File: src/rtl/axi_read_slave_lite.sv
// axi_read_slave_lite
// AXI read responder: queues AR requests in a small FIFO and returns R bursts
// one at a time, in order. Beat data is derived from the beat address so every
// beat is predictable without a storage array.
//
// Optional build macro: AXI_SLV_ERR_RESP_EN
//   defined   -> beats whose address is >= MEM_BYTES return SLVERR with rdata=0
//   undefined -> no out-of-range checking (MEM_BYTES unused)
// An arsize wider than the data bus always returns SLVERR on every beat.
//
// Ports
//   aclk, aresetn          clock, asynchronous active-low reset
//   arid/araddr/arlen/arsize/arburst/arvalid/arready   AR channel
//   rid/rdata/rresp/rlast/rvalid/rready                R channel
// All outputs are registered.

`ifndef ID_WIDTH
`define ID_WIDTH 4
`endif
`ifndef ADDR_WIDTH
`define ADDR_WIDTH 32
`endif

module axi_read_slave_lite #(
    parameter int unsigned DATA_WIDTH    = 32,
    parameter int unsigned AR_FIFO_DEPTH = 4,
    parameter int unsigned DATA_SEED     = 0,
    parameter int unsigned MEM_BYTES     = 4096
) (
    input  logic                   aclk,
    input  logic                   aresetn,
    input  logic [`ID_WIDTH-1:0]   arid,
    input  logic [`ADDR_WIDTH-1:0] araddr,
    input  logic [7:0]             arlen,
    input  logic [2:0]             arsize,
    input  logic [1:0]             arburst,
    input  logic                   arvalid,
    output logic                   arready,
    output logic [`ID_WIDTH-1:0]   rid,
    output logic [DATA_WIDTH-1:0]  rdata,
    output logic [1:0]             rresp,
    output logic                   rlast,
    output logic                   rvalid,
    input  logic                   rready
);

    localparam int unsigned ID_W       = `ID_WIDTH;
    localparam int unsigned ADDR_W     = `ADDR_WIDTH;
    localparam int unsigned PTR_W      = $clog2(AR_FIFO_DEPTH);
    localparam int unsigned CNT_W      = PTR_W + 1;
    localparam int unsigned BEAT_BYTES = DATA_WIDTH / 8;
    localparam int unsigned MAX_SIZE   = $clog2(BEAT_BYTES);

    typedef struct packed {
        logic [ID_W-1:0]   id;
        logic [ADDR_W-1:0] addr;
        logic [7:0]        len;
        logic [2:0]        size;
        logic [1:0]        burst;
    } ar_req_t;

    typedef enum logic {
        S_IDLE,
        S_DATA
    } state_t;

    // Address of the beat following cur, for the burst type in use.
    function automatic logic [ADDR_W-1:0] next_addr(
        input logic [ADDR_W-1:0] cur,
        input logic [ADDR_W-1:0] start,
        input logic [7:0]        len,
        input logic [2:0]        size,
        input logic [1:0]        burst
    );
        logic [ADDR_W-1:0] sz;
        logic [ADDR_W-1:0] inc;
        logic [ADDR_W-1:0] mask;
        sz   = ADDR_W'(1) << size;
        inc  = (cur & ~(sz - ADDR_W'(1))) + sz;
        mask = ((ADDR_W'(len) + ADDR_W'(1)) << size) - ADDR_W'(1);
        case (burst)
            2'b00:   next_addr = cur;
            2'b10:   next_addr = (start & ~mask) | (inc & mask);
            default: next_addr = inc;  // INCR and reserved
        endcase
    endfunction

    // Data pattern: bus-aligned beat address plus seed.
    function automatic logic [DATA_WIDTH-1:0] beat_data(input logic [ADDR_W-1:0] addr);
        beat_data = DATA_WIDTH'(addr & ~ADDR_W'(BEAT_BYTES - 1)) + DATA_WIDTH'(DATA_SEED);
    endfunction

    // Request FIFO storage (data only, no reset needed)
    ar_req_t fifo_q [AR_FIFO_DEPTH];

    logic [PTR_W-1:0] wr_ptr_q, wr_ptr_d;
    logic [PTR_W-1:0] rd_ptr_q, rd_ptr_d;
    logic [CNT_W-1:0] count_q,  count_d;
    logic             arready_q, arready_d;

    // Burst context
    state_t            state_q,    state_d;
    logic [ID_W-1:0]   id_q,       id_d;
    logic [ADDR_W-1:0] start_q,    start_d;
    logic [ADDR_W-1:0] addr_q,     addr_d;
    logic [7:0]        len_q,      len_d;
    logic [2:0]        size_q,     size_d;
    logic [1:0]        burst_q,    burst_d;
    logic              size_err_q, size_err_d;
    logic [7:0]        beat_cnt_q, beat_cnt_d;

    // R outputs
    logic [ID_W-1:0]       rid_q,    rid_d;
    logic [DATA_WIDTH-1:0] rdata_q,  rdata_d;
    logic [1:0]            rresp_q,  rresp_d;
    logic                  rlast_q,  rlast_d;
    logic                  rvalid_q, rvalid_d;

    logic              push_c;
    logic              pop_c;
    ar_req_t           req_c;
    ar_req_t           head_c;
    logic              head_size_err_c;
    logic [ADDR_W-1:0] nxt_addr_c;
    logic              head_oob_c;
    logic              nxt_oob_c;
    logic              beat_err_c;

    assign req_c = '{id: arid, addr: araddr, len: arlen, size: arsize, burst: arburst};

    // Out-of-range detection for the head request and the next beat
`ifdef AXI_SLV_ERR_RESP_EN
    always_comb begin
        head_oob_c = (head_c.addr >= ADDR_W'(MEM_BYTES));
        nxt_oob_c  = (nxt_addr_c >= ADDR_W'(MEM_BYTES));
    end
`else
    logic [31:0] unused_mem_bytes;
    assign unused_mem_bytes = 32'(MEM_BYTES);
    always_comb begin
        head_oob_c = 1'b0;
        nxt_oob_c  = 1'b0;
    end
`endif

    // Next-state and output logic
    always_comb begin
        state_d    = state_q;
        id_d       = id_q;
        start_d    = start_q;
        addr_d     = addr_q;
        len_d      = len_q;
        size_d     = size_q;
        burst_d    = burst_q;
        size_err_d = size_err_q;
        beat_cnt_d = beat_cnt_q;
        rid_d      = rid_q;
        rdata_d    = rdata_q;
        rresp_d    = rresp_q;
        rlast_d    = rlast_q;
        rvalid_d   = rvalid_q;
        pop_c      = 1'b0;
        beat_err_c = 1'b0;

        push_c          = arvalid && arready_q;
        head_c          = fifo_q[rd_ptr_q];
        head_size_err_c = (head_c.size > 3'(MAX_SIZE));
        nxt_addr_c      = next_addr(addr_q, start_q, len_q, size_q, burst_q);

        case (state_q)
            S_IDLE: begin
                if (count_q != '0) begin
                    // Load the head request and present its first beat next cycle
                    pop_c      = 1'b1;
                    id_d       = head_c.id;
                    start_d    = head_c.addr;
                    addr_d     = head_c.addr;
                    len_d      = head_c.len;
                    size_d     = head_c.size;
                    burst_d    = head_c.burst;
                    size_err_d = head_size_err_c;
                    beat_cnt_d = 8'd0;
                    beat_err_c = head_size_err_c || head_oob_c;
                    rid_d      = head_c.id;
                    rdata_d    = beat_err_c ? '0 : beat_data(head_c.addr);
                    rresp_d    = beat_err_c ? 2'b10 : 2'b00;
                    rlast_d    = (head_c.len == 8'd0);
                    rvalid_d   = 1'b1;
                    state_d    = S_DATA;
                end
            end
            S_DATA: begin
                if (rready) begin
                    if (rlast_q) begin
                        rvalid_d = 1'b0;
                        rlast_d  = 1'b0;
                        state_d  = S_IDLE;
                    end else begin
                        beat_err_c = size_err_q || nxt_oob_c;
                        addr_d     = nxt_addr_c;
                        beat_cnt_d = 8'(beat_cnt_q + 8'd1);
                        rdata_d    = beat_err_c ? '0 : beat_data(nxt_addr_c);
                        rresp_d    = beat_err_c ? 2'b10 : 2'b00;
                        rlast_d    = (8'(beat_cnt_q + 8'd1) == len_q);
                    end
                end
            end
            default: state_d = S_IDLE;
        endcase

        wr_ptr_d  = push_c ? PTR_W'(wr_ptr_q + PTR_W'(1)) : wr_ptr_q;
        rd_ptr_d  = pop_c  ? PTR_W'(rd_ptr_q + PTR_W'(1)) : rd_ptr_q;
        count_d   = CNT_W'(count_q + CNT_W'(push_c) - CNT_W'(pop_c));
        arready_d = (count_d != CNT_W'(AR_FIFO_DEPTH));
    end

    // FIFO write port
    always_ff @(posedge aclk) begin
        if (push_c) begin
            fifo_q[wr_ptr_q] <= req_c;
        end
    end

    // State and output registers
    always_ff @(posedge aclk or negedge aresetn) begin
        if (!aresetn) begin
            state_q    <= S_IDLE;
            wr_ptr_q   <= '0;
            rd_ptr_q   <= '0;
            count_q    <= '0;
            arready_q  <= 1'b1;
            id_q       <= '0;
            start_q    <= '0;
            addr_q     <= '0;
            len_q      <= '0;
            size_q     <= '0;
            burst_q    <= '0;
            size_err_q <= 1'b0;
            beat_cnt_q <= '0;
            rid_q      <= '0;
            rdata_q    <= '0;
            rresp_q    <= 2'b00;
            rlast_q    <= 1'b0;
            rvalid_q   <= 1'b0;
        end else begin
            state_q    <= state_d;
            wr_ptr_q   <= wr_ptr_d;
            rd_ptr_q   <= rd_ptr_d;
            count_q    <= count_d;
            arready_q  <= arready_d;
            id_q       <= id_d;
            start_q    <= start_d;
            addr_q     <= addr_d;
            len_q      <= len_d;
            size_q     <= size_d;
            burst_q    <= burst_d;
            size_err_q <= size_err_d;
            beat_cnt_q <= beat_cnt_d;
            rid_q      <= rid_d;
            rdata_q    <= rdata_d;
            rresp_q    <= rresp_d;
            rlast_q    <= rlast_d;
            rvalid_q   <= rvalid_d;
        end
    end

    assign arready = arready_q;
    assign rid     = rid_q;
    assign rdata   = rdata_q;
    assign rresp   = rresp_q;
    assign rlast   = rlast_q;
    assign rvalid  = rvalid_q;

endmodule

File: config.mk
export PLATFORM = ihp-sg13g2
export DESIGN_NAME = axi_read_slave_lite
export DESIGN_NICKNAME = d
export VERILOG_FILES = /design/src/rtl/axi_read_slave_lite.sv
export SDC_FILE = /design/constraint.sdc
export NUM_CORES = 1
export LEC_CHECK = 0
export BUFFER_PORTS_ARGS = -buffer_cell sg13g2_buf_2
export CELL_PAD_IN_SITES_DETAIL_PLACEMENT = 0
export CELL_PAD_IN_SITES_GLOBAL_PLACEMENT = 1
export CORE_MARGIN = 30
export CORE_UTILIZATION = 45
export DETAILED_ROUTE_END_ITERATION = 8
export PLACE_DENSITY_LB_ADDON = 0.12
export SETUP_SLACK_MARGIN = 0.15
export SYNTH_ARGS = -nofsm -noshare
export SYNTH_HDL_FRONTEND = slang
export SYNTH_SLANG_ARGS = --single-unit
File: constraint.sdc
create_clock -name aclk -period 3.9 [get_ports aclk]
set_input_delay 0.39 -clock aclk [delete_from_list [all_inputs] [get_ports aclk]]
set_output_delay 0.39 -clock aclk [all_outputs]
set_load 0.02 [all_outputs]
; ---- Yosys cells after proc, flatten, opt, wreduce, memory -nomap -nowiden
; Memory sizes are Yosys's and may differ from the RTL's.
; Index checks and enable logic that the tools add are counted.
; Widths: inputs -> output; s select.
[totals]
word_cells = 91
register_bits = 135
ramBits = 196
memories = 1
[memory_table]
columns = memory, words, width, rd, rd_clocked_by_memory_dff, write_ports, line
row1 = fifo_q, 4, 49, 1, 0, 1, 94  ; ar_req_t fifo_q [AR_FIFO_DEPTH];
[classes]
reduce_logical = 9
magnitude_cmp = 1
eq_ne = 8
n_shift = 2
n_addsub = 9
mux = 36
n_bitwise = 7
[op_table]
columns = cell, count
row1 = $mux 32, 8
row2 = $pmux 32 s2, 3
row3 = $and 32x32->32, 3
row4 = $not 32->32, 2
row5 = $sub 32x1->32 const B, 2
row6 = $add 32x32->32, 1
row7 = $or 32x32->32, 1
row8 = $shl 1x3->32 const A, 1
row9 = $shl 9x3->32, 1
row10 = $mux 8, 3
row11 = $pmux 8 s2, 1
row12 = $mux 1, 12
row13 = $mux 2, 5
row14 = $add 8x1->9 const B, 1
row15 = $add 8x1->8 const B, 1
row16 = $eq 8x8->1, 1
row17 = $logic_not 8->1, 1
row18 = $ne 2x2->1 const B, 4
row19 = $pmux 1 s2, 3
row20 = $reduce_and 3->1, 2
row21 = $add 2x1->2 const B, 2
row22 = $pmux 2 s2, 1
row23 = $reduce_and 2->1, 2
row24 = $reduce_and 4->1, 1
row25 = other kinds (10), 10

; ---- Longest topological paths before layout
; Gate-level depths: netlist of run 1.
[logic_depth]
depth_word = 12
depth_mapped = 16
ltp_nobuf = 10

; ---- Worst setup path after synthesis of run 1
; OpenSTA, ideal clock, no wires.
[synth_timing]
kind = register -> register
start = register len_q[3]
end = register addr_q[12]
path_stages_with_launch = 17
setup_ps = 125
required_time_ps = 3775
slack_ps = 1962
arrival_ps = 1813
synth_period_minus_slack_ps = 1938
path_cell_list = dfrbpq_1 > buf_8 > and4_1 > buf_8 > and2_1 > buf_1 > nor3_1 > a21oi_1 > a21o_1 > buf_4 > and3_1 > buf_2 > and2_1 > buf_1 > mux2_1 > nor4_1 > o21ai_1
[synth_between]
elab_chain_cells = 10
elab_cells_between_ends = 11
[synth_lines]
columns = element, line
row1 = start: declaration, 106  ; logic [7:0] len_q, len_d;
row2 = start signal: assignment, 254  ; len_q <= len_d;
row3 = $add 8x1->9 (*), 80  ; mask = ((ADDR_W'(len) + ADDR_W'(1)) << size) - ADDR_W'(1);
row4 = $shl 9x3->32 (*), 80
row5 = $sub 32x1->32 (*), 80
row6 = $not 32->32, 83  ; 2'b10: next_addr = (start & ~mask) | (inc & mask);
row7 = $and 32x32->32, 83
row8 = $or 32x32->32 (*), 83
row9 = $pmux 32 s2 (*), 81  ; case (burst)
row10 = $mux 32 (*), 194  ; if (rlast_q) begin
row11 = $mux 32 (*), 193  ; if (rready) begin
row12 = $pmux 32 s2 (*), 170  ; case (state_q)
row13 = end signal: assignment, 253  ; addr_q <= addr_d;
row14 = end: declaration, 105  ; logic [ADDR_W-1:0] addr_q, addr_d;
; Every way passes the cells marked *; elsewhere a longest branch is shown, timed or not. The select of a mux whose other input is x is not followed.
; A chain may end at the register's enable or synchronous reset.

; ---- Worst setup path in the final report of run 1
[layout_timing]
start = register size_q[1]
end = register rdata_q[14] (netlist: rdata[14])
[layout_between]
elab_chain_cells = 12
elab_cells_between_ends = 16
[layout_lines]
columns = element, line
row1 = start: declaration, 107  ; logic [2:0] size_q, size_d;
row2 = start signal: assignment, 255  ; size_q <= size_d;
row3 = $shl 1x3->32, 78  ; sz = ADDR_W'(1) << size;
row4 = $sub 32x1->32, 79  ; inc = (cur & ~(sz - ADDR_W'(1))) + sz;
row5 = $not 32->32, 79
row6 = $and 32x32->32, 79
row7 = $add 32x32->32, 79
row8 = $and 32x32->32, 83
row9 = $or 32x32->32, 83
row10 = $pmux 32 s2 (*), 81
row11 = $mux 32 (*), 202  ; rdata_d = beat_err_c ? '0 : beat_data(nxt_addr_c);
row12 = $mux 32 (*), 194
row13 = $mux 32 (*), 193
row14 = $pmux 32 s2 (*), 170
row15 = end signal: assignment, 260  ; rdata_q <= rdata_d;
row16 = end: declaration, 114  ; logic [DATA_WIDTH-1:0] rdata_q, rdata_d;
; Marked as above.

==> run metrics, run 1 <==
Area after DPL 33500 um^2; CTS Hold Bufs 0; Post-DRT Antenna Nets 0; all-layer global routing usage 7.66%; largest net degree at the start of global routing 9; Pint 11.4 mW; routed via count 12300; crit start category flop; CP arrival 2610 ps; maximum fanout along the worst path 8; initial antenna violation count 0; Post-Syn Instances 1598; Setup CP Type flop to flop; reg2reg start size_q[1]; TritonCTS clock tree done; DR iter-0 viols 513; Worst Setup EP rdata[14]; DR WL/cell 32.5 um; core area 70100 um^2; most frequent cells in the layout dfrbpq_1 (328), mux2_1 (261), tiehi (196); H-tree levels 3; cts repair resizes 0; fraction of layout cells with a size suffix above 1 8.45%; GPL Wtd Cong 0.489; Tcrit/Tclk final 61.5%; final hold violations 0; Post-route DRC 0; total wire length 62600 um; leakage 2360 nW; Post-CTS Setup Bufs 0; clock-pin slew on the worst setup and hold paths 30 ps; Flop pwr share 47.5%; Die Height 325 um; final hold slack 266 ps; Synth Cell Area 31700 um^2; area grow syn2layout 13.3%; fmax 417 MHz; crit path from size_q[1]; fin crit period 2400 ps; # Max-Cap Violations 0; Well Taps 0; Netlist cell types 39; die area 106000 um^2; Clk network pwr share 18.8%; Non-Filler Instances 1928; Synth Area per Inst 19.8 um^2; Peak VDD IR 5.91 mV; outcome complete, no violations; antenna cells 0; Net Sw Frac 28.0%; io pins 94; PD cells 441 nW/um^2; clk sinks 328; post-layout util 51.2%; sequential share of the synthesized area 50.7%; RSZ-0062 raised after global routing no; Seq cells post-synth 328; FF-to-FF path depth 13; clock skew 20.3 ps; Least-Margin Pin Slew 1060 ps; placed cell count 1871; NumNets Final 1976; Num CTS Buffers 50; Yosys warning count 1; Root Driver buf_8; synth top area cells dfrbpq_1 (51%), mux2_1 (15%), mux4_1 (5.9%), o21ai_1 (3.2%), buf_1 (3.2%); max-fanout violation count 0; worst skew pair latency 350 ps; post-synth top area share 50.7%; number of global-route vias before repair 13300; R2R Path End rdata[14]; combinational power share 33.7%; Post-synth top flop dfrbpq_1; crit path capture type flop; most common cell after layout, fill and taps aside dfrbpq_1; Hold Path Class input port to flop; gr ovfl total 0; Chip Width 325 um; Psw 4.43 mW; Final Cell Area 35900 um^2; 1st-pass router iterations 4; Site Rows 70; worst path required time 4100 ps; first-pass GRT wire length 96000 um; most area-hungry cell type in the Yosys netlist dfrbpq_1; PortBufs 90; hpwl dp 48100 um; Reg2Reg Setup Slack 1500 ps; clock buffer depth 3; Setup Viol. Count Final 0; Slew HR 57.9%; Final Max Slew Viols 0; via-per-instance ratio 6.38; initial core utilization 45.2%; setup TNS 0 ps
==> cell type report <==
type / instances / area (um^2)
Tie cell: 199 / 1440
Timing Repair Buffer: 257 / 2060
Multi-Input combinational cell: 1034 / 13600
Sequential cell: 328 / 16100
Inverter: 53 / 301
Fill cell: 3855 / 34200
Clock buffer: 57 / 2390
==> worst max-delay path, stage by stage, from the launching register on <==
cell      delay [ps]
dfrbpq_1         230
buf_1            200
buf_1            200
buf_1            160
nand2b_1          90
nor4_1            40
a221oi_1         270
and2_1           150
a22oi_1           80
nor3_2           190
nand3_1          170
o21ai_1          160
mux2_1           220
o21ai_1           90
==> how the worst min path moves through the flow <==
stage,from,to,slack [ps],cells past startpoint
after global routing,arid[1],fifo_q[3][46],210,2
final,araddr[10],fifo_q[0][23],270,2
after CTS,araddr[8],fifo_q[0][21],210,2
after detailed placement,start_q[21],start_q[21],290,2
after floorplan,start_q[25],start_q[25],280,2
after global placement,start_q[24],start_q[24],290,2
==> metrics by stage <==
stage | total power, mW | setup WS (ps)
global placement | 12.9 | 1150
detailed placement | 12.9 | 1140
CTS | 15.9 | 1430
finish | 15.8 | 1500
floorplan | 11.6 | 1960
global route | 16.7 | 1280
==> registers in the layout, indices dropped and copies added, names as in the netlist <==
register,count
rd_ptr_q,2
rresp,1
rid,4
count_q,3
rvalid,1
len_q,8
size_err_q,1
rdata,30
start_q,32
state_q,1
burst_q,2
beat_cnt_q,8
wr_ptr_q,2
fifo_q,196
rlast,1
size_q,3
arready,1
addr_q,32
==> power groups by stage <==
| stage | clock (mW) | combinational, mW | sequential (mW) |
|---|---|---|---|
| finish | 2.97 | 5.34 | 7.51 |
| detailed placement | 0 | 5.37 | 7.56 |
| CTS | 3.00 | 5.41 | 7.53 |
| global placement | 0 | 5.35 | 7.53 |
| floorplan | 0 | 4.32 | 7.25 |
| global route | 3.12 | 5.91 | 7.65 |
==> logic make-up after synthesis <==
group / after synthesis / share of synthesized area, %
AO/OA/AOI/OAI: 297 / 9.59
buffers and inverters: 234 / 6.23
other: 2 / 0.0458
flip-flops: 328 / 50.7
AND/OR/NAND/NOR: 378 / 10.3
multiplexers: 310 / 20.8
XOR/XNOR: 49 / 2.24
==> layer usage <==
metal	wire [um]	vias up	global-route usage [%]
Metal1	-	6397	-
Metal4	1240	2	0.0993
Metal5	1	-	0
Metal3	28900	166	12.7
Metal2	32500	5738	18.4
==> Yosys cell counts (all sizes together), types with 28 or more instances <==
| library cell | n |
|---|---|
| nand3 | 28 |
| buf | 181 |
| nor2 | 75 |
| o21ai | 113 |
| a21oi | 77 |
| nand2 | 122 |
| inv | 53 |
| a221oi | 28 |
| mux4 | 49 |
| nor3 | 31 |
| mux2 | 261 |
| xnor2 | 31 |
| dfrbpq | 328 |
| and2 | 34 |
| a22oi | 52 |
Note: power is estimated with default switching activity, not from simulation.
==> run 2, diff against run 1 <==
- clock period: 3.9 -> 2.2 ns (I/O delays scaled with it)
==> run 2 against run 1 <==
  * Total power increased by 81%
  * Core utilization grew 1.3 points
  * Worst setup slack worse by 1300 ps
  * Hold slack got worse by 170 ps
  * First-iteration DRC count up 13%
  * Largest cell class unchanged
  * Largest power group unchanged
==> run metrics, run 2 (synthesis results as in run 1) <==
most frequent cells in the layout dfrbpq_1 (320), mux2_1 (261), tiehi (196); io pins 94 (unchanged); crit start category flop; Metal2 wire length 34100 um (+4.9%); Setup WS pre-CTS 62.9 ps (-1070 ps); Slew HR 76.2% (+18 points); placed cell count 1921 (+2.7%); Post-DRT Antenna Nets 0 (unchanged); CP peak stage delay 240 ps (-30 ps); outcome complete, no violations; Die Height 325 um (unchanged); Final Cell Area 36800 um^2 (+2.5%); largest net degree at the start of global routing 9 (unchanged); Crit path max-delay family simple AND/OR/NAND/NOR gates; DR iter-0 viols 578 (+13%); DR WL/cell 32.2 um (-0.89%); total power 28.6 mW (+81%); routed via count 12600 (+2.5%); Max stage delay cell, worst path and4_2; initial antenna violation count 0 (unchanged); clock buffer depth 3 (unchanged); fmax 507 MHz (+22%); via-per-instance ratio 6.32 (-0.95%); fraction of layout cells with a size suffix above 1 12.2% (+3.8 points); Num CTS Buffers 50 (unchanged); worst path cell trace and4_2, buf_8, nand2_2, a21o_1, a221oi_1, a22oi_1, nor3_2, buf_2, and2_2, mux2_1, nor4_2, o21ai_1; GR Metal3 Demand/Resource 12.9% (+0.20 points); final hold slack 100 ps (-166 ps); Final Max Slew Viols 0 (unchanged); clk sinks 328 (unchanged); Metal4 usage 0.0278% (-0.071 points); post-layout util 52.5% (+1.3 points); initial core utilization 45.2% (unchanged); Routed Metal3 length 29300 um (+1.3%); Well Taps 0 (unchanged); WL Metal4 883 um (-29%); area grow syn2layout 16.1%; Top reg by flops fifo_q; GPL Wtd Cong 0.490 (+0.18%); CP arrival 2180 ps (-430 ps); gr ovfl total 0 (unchanged); worst path required time 2410 ps (-1690 ps); clock-pin slew on the worst setup and hold paths 30 ps (about the same); all-layer global routing usage 7.79% (+0.14 points); Hold Path Class input port to flop; 1st-pass router iterations 4 (unchanged); most common cell after layout, fill and taps aside dfrbpq_1; H-tree levels 3 (unchanged); Reg2Reg Setup Slack 230 ps (-1270 ps); setup TNS 0 ps (unchanged); Setup CP Type flop to flop; clock skew 17.6 ps (-2.63 ps); die area 106000 um^2 (unchanged); TritonCTS clock tree done; fin crit period 1970 ps (-429 ps); max-fanout violation count 0 (unchanged); first-pass GRT wire length 97400 um (+1.5%); PortBufs 90 (unchanged); leakage 2330 nW (-1.5%); maximum fanout along the worst path 8 (unchanged); Area after DPL 34100 um^2 (+1.7%); Site Rows 70 (unchanged); Peak VDD IR 14.7 mV (+150%); worst skew pair latency 340 ps (about the same); CTS Hold Bufs 0 (unchanged); core area 70100 um^2 (unchanged); Metal2 Track Usage GR 18.8% (+0.44 points); number of global-route vias before repair 13300 (-0.36%); Non-Filler Instances 1996 (+3.5%); crit path capture type flop; WP buf/inv 2 (-1); RSZ-0062 raised after global routing yes; hpwl dp 49300 um (+2.6%); final hold violations 0 (unchanged); Setup Viol. Count Final 0 (unchanged); Tcrit/Tclk final 89.6% (+28 points); total wire length 64200 um (+2.6%); Root Driver buf_8; busiest grt layer Metal2; fill count 3791 (-1.7%); # Max-Cap Violations 0 (unchanged); NumNets Final 2044 (+3.4%); antenna cells 0 (unchanged); Post-route DRC 0 (unchanged); PD cells 778 nW/um^2 (+77%); Chip Width 325 um (unchanged); Top Registers fifo_q (196), addr_q (32), start_q (32); Largest register FFs 196 (unchanged); final worst slack 229 ps (-1270 ps); Least-Margin Pin Slew 597 ps (-460 ps)
==> run 2: worst paths after layout <==
kind	from	end	cells past startpoint
min in group asynchronous	aresetn	beat_cnt_q[0]	1
hold / removal	araddr[18]	fifo_q[3][31]	2
setup reg to reg	len_q[1]	addr_q[12]	12
max in group asynchronous	aresetn	start_q[15]	4
setup / recovery	len_q[1]	addr_q[12]	12
hold reg to reg	rdata[19]	rdata[19]	2
==> run 2: where the power goes <==
group	internal [mW]	switching, mW
Sequential	12.1	1.25
Clock	3.45	1.82
Combinational	4.99	5.02
==> run 2: layer usage <==
| metal | part of all wire, % | vias up |
|---|---|---|
| Metal5 | 0 | - |
| Metal4 | 1.4 | 0 |
| Metal3 | 46 | 151 |
| Metal2 | 53 | 5915 |
| Metal1 | - | 6550 |
==> run 2: what timing repair did <==
item	CTS	global route
setup buffers	0	18
resized for setup	10	48
endpoints found under the setup margin	16	39
pin swaps	2	42
==> run 2: final cells by class <==
cell class                      instances  area (um^2)  area share (%)
Sequential cell                       328        16100            43.7
Multi-Input combinational cell       1034        13800            37.4
Tie cell                              199         1440            3.93
Timing Repair Buffer                  325         2810            7.64
Clock buffer                           57         2390            6.49
Inverter                               53          305           0.828
